[config.mk]
export PLATFORM = asap7
export DESIGN_NAME = sseg_scan_ctrl
export DESIGN_NICKNAME = d
export VERILOG_FILES = /design/src/rtl/sseg_scan_ctrl.sv
export SDC_FILE = /design/constraint.sdc
export NUM_CORES = 1
export LEC_CHECK = 0
export ABC_AREA = 1
export BUFFER_PORTS_ARGS = -buffer_cell BUFx2_ASAP7_75t_R
export CORE_UTILIZATION = 26
export CORNER = WC
export DETAILED_ROUTE_END_ITERATION = 12
export MAX_ROUTING_LAYER = M5
export PLACE_DENSITY = 0.52
export SETUP_SLACK_MARGIN = 50.0
export SYNTH_ARGS = -nofsm -noshare
export SYNTH_HDL_FRONTEND = slang
export SYNTH_SLANG_ARGS = --single-unit
export TNS_END_PERCENT = 5
[constraint.sdc]
# times in ps, capacitances in fF
create_clock -name clk -period 847 [get_ports clk]
set_input_delay 169.4 -clock clk [delete_from_list [all_inputs] [get_ports clk]]
set_output_delay 169.4 -clock clk [all_outputs]
set_load 5 [all_outputs]
[src/rtl/sseg_scan_ctrl.sv]
// Multiplexed seven-segment scan controller with a debounced freeze button.
// Optional leading-zero blanking is compiled in with `define SSEG_LEAD_BLANK_EN.
module sseg_scan_ctrl #(
    parameter int NUM_DIGITS      = 4,
    parameter int REFRESH_DIV     = 50000,
    parameter int DEBOUNCE_CYCLES = 500000
) (
    input  logic                    clk,
    input  logic                    rst,
    input  logic                    but0,
    input  logic [4*NUM_DIGITS-1:0] value,
    input  logic [NUM_DIGITS-1:0]   dp_in,
    output logic [NUM_DIGITS-1:0]   an,
    output logic [6:0]              sseg,
    output logic                    dp,
    output logic                    frozen
);

    localparam int IW = $clog2(NUM_DIGITS);
    localparam int RW = $clog2(REFRESH_DIV);
    localparam int SW = $clog2(DEBOUNCE_CYCLES);

    typedef enum logic [1:0] {
        IDLE,
        PRESS_WAIT,
        HELD,
        RELEASE_WAIT
    } db_state_t;

    logic [RW-1:0]           refr_q, refr_d;
    logic [IW-1:0]           idx_q, idx_d;
    logic                    scan_en_q, scan_en_d;
    logic [1:0]              sync_q, sync_d;
    db_state_t               st_q, st_d;
    logic [SW-1:0]           stab_q, stab_d;
    logic                    frozen_q, frozen_d;
    logic [4*NUM_DIGITS-1:0] hold_val_q, hold_val_d;
    logic [NUM_DIGITS-1:0]   hold_dp_q, hold_dp_d;
    logic [NUM_DIGITS-1:0]   an_q, an_d;
    logic [6:0]              sseg_q, sseg_d;
    logic                    dp_q, dp_d;

    logic                    btn;
    logic                    toggle;
    logic [4*NUM_DIGITS-1:0] src_val;
    logic [NUM_DIGITS-1:0]   src_dp;
    logic [3:0]              nib;

    function automatic logic [6:0] hex7(input logic [3:0] h);
        logic [6:0] s;
        case (h)
            4'h0: s = 7'h40;
            4'h1: s = 7'h79;
            4'h2: s = 7'h24;
            4'h3: s = 7'h30;
            4'h4: s = 7'h19;
            4'h5: s = 7'h12;
            4'h6: s = 7'h02;
            4'h7: s = 7'h78;
            4'h8: s = 7'h00;
            4'h9: s = 7'h10;
            4'hA: s = 7'h08;
            4'hB: s = 7'h03;
            4'hC: s = 7'h46;
            4'hD: s = 7'h21;
            4'hE: s = 7'h06;
            default: s = 7'h0E;
        endcase
        return s;
    endfunction

    // Refresh divider and digit index; index holds at 0 until the first slot opens
    always_comb begin
        refr_d    = refr_q + 1'b1;
        idx_d     = idx_q;
        scan_en_d = scan_en_q;
        if (refr_q == RW'(REFRESH_DIV - 1)) begin
            refr_d    = '0;
            scan_en_d = 1'b1;
            if (scan_en_q) begin
                if (idx_q == IW'(NUM_DIGITS - 1)) idx_d = '0;
                else                              idx_d = idx_q + 1'b1;
            end
        end
    end

    assign sync_d = {sync_q[0], but0};
    assign btn    = sync_q[1];

    // Debounce FSM: one toggle pulse per accepted press
    always_comb begin
        st_d   = st_q;
        stab_d = stab_q;
        toggle = 1'b0;
        unique case (st_q)
            IDLE: begin
                if (btn) begin
                    st_d   = PRESS_WAIT;
                    stab_d = '0;
                end
            end
            PRESS_WAIT: begin
                if (!btn) begin
                    st_d = IDLE;
                end else if (stab_q == SW'(DEBOUNCE_CYCLES - 1)) begin
                    st_d   = HELD;
                    toggle = 1'b1;
                end else begin
                    stab_d = stab_q + 1'b1;
                end
            end
            HELD: begin
                if (!btn) begin
                    st_d   = RELEASE_WAIT;
                    stab_d = '0;
                end
            end
            RELEASE_WAIT: begin
                if (btn) begin
                    st_d = HELD;
                end else if (stab_q == SW'(DEBOUNCE_CYCLES - 1)) begin
                    st_d = IDLE;
                end else begin
                    stab_d = stab_q + 1'b1;
                end
            end
            default: st_d = IDLE;
        endcase
    end

    // Freeze flag and snapshot of the inputs taken as the display freezes
    always_comb begin
        frozen_d   = frozen_q ^ toggle;
        hold_val_d = hold_val_q;
        hold_dp_d  = hold_dp_q;
        if (toggle && !frozen_q) begin
            hold_val_d = value;
            hold_dp_d  = dp_in;
        end
    end

    assign src_val = frozen_q ? hold_val_q : value;
    assign src_dp  = frozen_q ? hold_dp_q  : dp_in;
    assign nib     = src_val[4*idx_q +: 4];

    // Output decode for the current digit, registered into an/sseg/dp
    always_comb begin
`ifdef SSEG_LEAD_BLANK_EN
        logic [IW-1:0] msnz;
        msnz = '0;
        for (int i = 1; i < NUM_DIGITS; i++) begin
            if (src_val[4*i +: 4] != 4'h0) msnz = IW'(i);
        end
`endif
        an_d   = '1;
        sseg_d = 7'h7F;
        dp_d   = 1'b1;
        if (scan_en_q) begin
            an_d[idx_q] = 1'b0;
            sseg_d      = hex7(nib);
            dp_d        = ~src_dp[idx_q];
`ifdef SSEG_LEAD_BLANK_EN
            if (idx_q > msnz) sseg_d = 7'h7F;
`endif
        end
    end

    // State registers
    always_ff @(posedge clk or posedge rst) begin
        if (rst) begin
            refr_q     <= '0;
            idx_q      <= '0;
            scan_en_q  <= 1'b0;
            sync_q     <= '0;
            st_q       <= IDLE;
            stab_q     <= '0;
            frozen_q   <= 1'b0;
            hold_val_q <= '0;
            hold_dp_q  <= '0;
            an_q       <= '1;
            sseg_q     <= 7'h7F;
            dp_q       <= 1'b1;
        end else begin
            refr_q     <= refr_d;
            idx_q      <= idx_d;
            scan_en_q  <= scan_en_d;
            sync_q     <= sync_d;
            st_q       <= st_d;
            stab_q     <= stab_d;
            frozen_q   <= frozen_d;
            hold_val_q <= hold_val_d;
            hold_dp_q  <= hold_dp_d;
            an_q       <= an_d;
            sseg_q     <= sseg_d;
            dp_q       <= dp_d;
        end
    end

    assign an     = an_q;
    assign sseg   = sseg_q;
    assign dp     = dp_q;
    assign frozen = frozen_q;

endmodule

# Word level (Yosys, flattened, before mapping)

Memories as Yosys holds them, arrays and structs flattened.
Cells that the tools add are included.

Logic and storage cells: 68
Memories: 1
Bits in read-only memories: 112
Register bits after elaboration: 75

Memories:

| memory          | depth | bits a word | read ports | clocked after Yosys merged registers in | write ports | RTL line | RTL |
|---|---|---|---|---|---|---|---|
| (no name shown) | 16    | 7           | 1          | 0                                       | 0           | 51       | `case (h)` |

Add/sub/neg operators: 3
Magnitude comparators: 2
Reductions and logical operators: 7
Equal/unequal tests: 12
Bitwise gates (word level): 3
Muxes and demuxes: 27
Shift-type cells: 1

Operators by type and width:

| operator                                                               | count |
|---|---|
| 19-bit 2-to-1 mux                                                      | 5 |
| 19-bit case mux with 4 select lines                                    | 1 |
| 16-bit 2-to-1 mux                                                      | 2 |
| 19-bit by 1-bit adder with 19-bit output (second input constant)       | 1 |
| 19-bit equality test (second input constant)                           | 1 |
| 16-bit by 1-bit adder with 16-bit output (second input constant)       | 1 |
| 16-bit equality test (second input constant)                           | 1 |
| 16-bit by 5-bit indexed part select with 4-bit output                  | 1 |
| 2-bit 2-to-1 mux                                                       | 7 |
| 4-bit 2-to-1 mux                                                       | 2 |
| 2-bit inequality test (second input constant)                          | 4 |
| 2-bit case mux with 4 select lines                                     | 1 |
| 4-bit AND reduction                                                    | 2 |
| 7-bit 2-to-1 mux                                                       | 1 |
| 2-bit equality test (second input constant)                            | 3 |
| 1-bit 2-to-1 mux                                                       | 6 |
| 3-bit inequality test (second input constant)                          | 2 |
| 4-bit NOT                                                              | 1 |
| 2-bit by 3-bit < comparator with 1-bit output (second input constant)  | 1 |
| 2-bit by 1-bit adder with 2-bit output (second input constant)         | 1 |
| 1-bit binary-select mux with 2-bit select                              | 1 |
| 1-bit demux with 2-bit select                                          | 1 |
| 2-bit by 1-bit equality test with 1-bit output (second input constant) | 1 |
| 2-bit by 1-bit >= comparator with 1-bit output (second input constant) | 1 |
| other kinds (6)                                                        | 7 |

# Logic depth before layout (Yosys ltp)

Word-level depth: 6
Gate-level depth with buffers: 11
Gate-level depth less buffers: 9

# Worst setup path after synthesis

No wires, ideal clock.

Path kind: flip-flop to output port
Start: register frozen_q, in the netlist frozen
End: output port frozen
Path buffers: 4
Setup slack: 360.7 ps
Arrival time: 316.9 ps
Required time: 677.6 ps
Cell stages (with the launch flop): 6
Path through: DFFASRHQNx1 -> BUFx12f -> INVx8 -> BUFx12f -> BUFx2 -> BUFx2

RTL lines:

| element                  | RTL line | RTL |
|---|---|---|
| start: declaration       | 36       | `logic frozen_q, frozen_d;` |
| start signal: assignment | 190      | `frozen_q <= frozen_d;` |
| end: declaration         | 16       | `output logic frozen` |

No word-level cell between the ends.

# Final worst setup path

Start: register frozen_q, in the netlist frozen
End: register sseg_q[1], in the netlist sseg[1]

Cells in the longest elaborated chain, start to end: 4

RTL lines:

| element                                               | RTL line | RTL |
|---|---|---|
| 16-bit 2-to-1 mux                                     | 142      | `assign src_val = frozen_q ? hold_val_q : value;` |
| 16-bit by 5-bit indexed part select with 4-bit output | 144      | `assign nib = src_val[4*idx_q +: 4];` |
| memory 16 x 7 bit                                     | n/a      |  |
| 7-bit 2-to-1 mux                                      | 158      | `if (scan_en_q) begin` |
| via sseg_d[1]                                         | 40       | `logic [6:0] sseg_q, sseg_d;` |
| end signal: assignment                                | 194      | `sseg_q <= sseg_d;` |
| end: declaration                                      | 40       |  |

The timed path passes the listed nets, and every way through them passes these cells.
A chain may end at the register's enable or synchronous reset.

==> metrics.txt <==
Starting Density between 20% and 30%; top cells by area, synth DFFASRHQNx1 (37%), NAND2x1 (12%), OAI21x1 (11%), NAND3x1 (6.2%), NOR2x1 (6.1%); htree depth 3; first-pass GRT wire length ~2300 µm; footprint of the multi-input gates between 40 and 50 µm²; Final #Nets roughly 700; type of origin of the critical path flop; I/O pin total 36; Routed M2 length 645 µm; Core Util, Final between 20 and 30%; worst rel slew slack 29.3%; cts-stage hold buffer count 0; CTS Sinks 75; final wirelength ~1400 µm; Peak VDD IR ~0.00055 V; Top Layer Used M5; asr flop ratio synth 100%; n_diodes 0; detailed-route via count roughly 4,900; HPWL after DPL between 1000 and 1500 µm; cts bufs inserted 9; Routed Antenna Nets 0; die span in y 19.3 µm; Port Buffers 35; WP data required 913 ps; commonest non-fill, non-tap cells in the layout NAND2x1 (109), DFFASRHQNx1 (75), TIEHIx1 (75); count of cell types in the netlist 30; mapped cell area approximately 78 µm²; gr ovfl total 0; setup TNS 0 ps; Max Root-Sink Buffers 2; pin count of the biggest net entering global routing 54; gp weighted congestion between 0.5 and 0.6; Area Growth Syn to Fin 11.1%; M3 WL between 600 and 700 µm; share of cells above drive strength 1 between 10% and 20%; Max-cap violations 0; Yosys top cell area share a little over a third; worst skew pair latency between 90 and 100 ps; Rows between 60 and 70; f_max 1780 MHz; Synth Register Bits between 70 and 80; most used cell, CP NAND2x1; FF+latch area 28.4 µm²; Post-synth top flop DFFASRHQNx1; first-pass detailed-route iteration total 3; WL per Instance 1.70 µm; Total Routing Usage GR roughly 6.4%; Vias/cell approximately 6.0; leak pwr 912 nW; Synthesis Warnings 1; CTS tree built; Final Hold Vio Count 0; crit share post-route between 60% and 70%; commonest non-fill, non-tap cell in the layout NAND2x1; Routed M4 length roughly 61 µm; DIE AREA 371 µm²; status completed; number of global-route vias before repair 4,538; chip width just under 20 µm; HP Class flop to flop; Power per Cell Area about 1500 nW/µm²; Layout Skew around 7.6 ps; critical path, cell by cell BUFx3, NAND2x1, NAND3x1, NAND2x1, NOR2x2, NAND2x1, AND2x2, AOI21x1, NAND2x1; post-synth top area cell DFFASRHQNx1; count of pins over their slew limit 0; Final setup viols 0; number of DRC markers in iteration 0 70; Worst Path Arrival roughly 630 ps; DRC viols 0; sequential share of the synthesized area 36.6%; gate count of the mapped netlist around 580; slowest CP cell DFFASRHQNx1; core footprint 293 µm²; CP endpoint kind flop; clock transition at the registers of the reported paths between 30 and 40 ps; Post-CTS Setup Bufs 0; critical path type flop to flop; Tmin final between 500 and 600 ps; slew at the pin with the worst max-slew slack about 230 ps; syn_area_per_cell between 0.1 and 0.15 µm²; Crit Path Max Fanout 36; DP Cell Count slightly below 800; PostCTS Resize Cnt 0; clock root cell BUFx4; Finished Layout Cells about 810; RSZ-0062 raised after global routing no; CP peak stage delay roughly 130 ps; fill cell count ~1,400
registers in the layout (all words and copies together), names as in the netlist:
name,cells
frozen,1
st_q,2
sseg,7
scan_en_q,1
sync_q,2
dp,1
hold_val_q,16
refr_q,16
an,4
stab_q,19
hold_dp_q,4
idx_q,2
per-stage QoR:
stage | total power [mW] | worst slack, ps | instance area (µm²) | hold WS (ps)
5_1_grt | 0.136 | 263 | 86.2 | 61.0
3_5_place_dp | 0.0765 | 288 | 84.4 | 68.3
3_3_place_gp | 0.0765 | 290 | 84.4 | 67.9
6_report | 0.130 | 285 | 86.2 | 66.8
2_1_floorplan | 0.0731 | 189 | 80.8 | 67.2
4_1_cts | 0.132 | 282 | 86.2 | 65.9
power breakdown:
part | internal (mW) | total, mW | leakage, nW | switching [mW]
sequential | 0.0581 | 0.0592 | 183 | 0.000929
clock | 0.0245 | 0.0558 | 29.5 | 0.0313
combinational | 0.00399 | 0.0153 | 699 | 0.0106
total | 0.0866 | 0.130 | 912 | 0.0428
final timing paths:
| check | from | to | slack (ps) | cells after the start |
|---|---|---|---|---|
| worst max-delay path | frozen | sseg[1] | 285 | 9 |
| worst min-delay path | sync_q[0] | sync_q[1] | 67 | 1 |
| worst max register to register | frozen | sseg[1] | 285 | 9 |
| worst min register to register | sync_q[0] | sync_q[1] | 67 | 1 |
| max in group asynchronous | rst | st_q[1] | 538 | 3 |
| min in group asynchronous | rst | stab_q[16] | 117 | 2 |
layout make-up:
class / instances / area share (%)
multi-input combinational: 404 / 49.2
tie: 75 / 3.81
clock inverter: 4 / 0.474
timing repair buffer: 41 / 3.48
sequential: 75 / 33.0
tap: 126 / 4.26
inverter: 75 / 4.23
clock buffer: 12 / 1.56
cells by family (layout without fill, tap and decap cells):
logic type,after synthesis,count (layout),share of synthesized area [%]
compound gates,122,122,17.3
xor+xnor,14,14,2.89
buf+inv,101,132,8.63
flops,75,75,36.6
other cells,1,75,0.0564
simple gates,268,268,34.4
routing by layer:
metal / vias up / GRT usage (%)
M5: 0 / 1.25
M4: 28 / 1.43
M7: - / -
M1: 1974 / -
M2: 2765 / 12.1
M3: 106 / 9.15
M6: 0 / -
synthesized netlist by cell type, types with 6 or more instances:
cell type and n:
AND2x2 22, AND3x1 21, AND4x1 12, AO21x1 26, AOI21x1 18, BUFx2 13
DFFASRHQNx1 75, INVx1 68, NAND2x1 109, NAND3x1 30, NOR2x1 54, NOR2x2 6
OAI21x1 71, OR3x1 6, XOR2x2 13
worst max-delay path, delay by kind of cell, from the launching register on:
kind,cells,cell delay [ps]
AOI/OAI and AO/OA,1,15
and+or+nand+nor,7,268
DFF,1,131
buffers and inverters,1,114
Note: power is estimated with default switching activity, not from simulation.
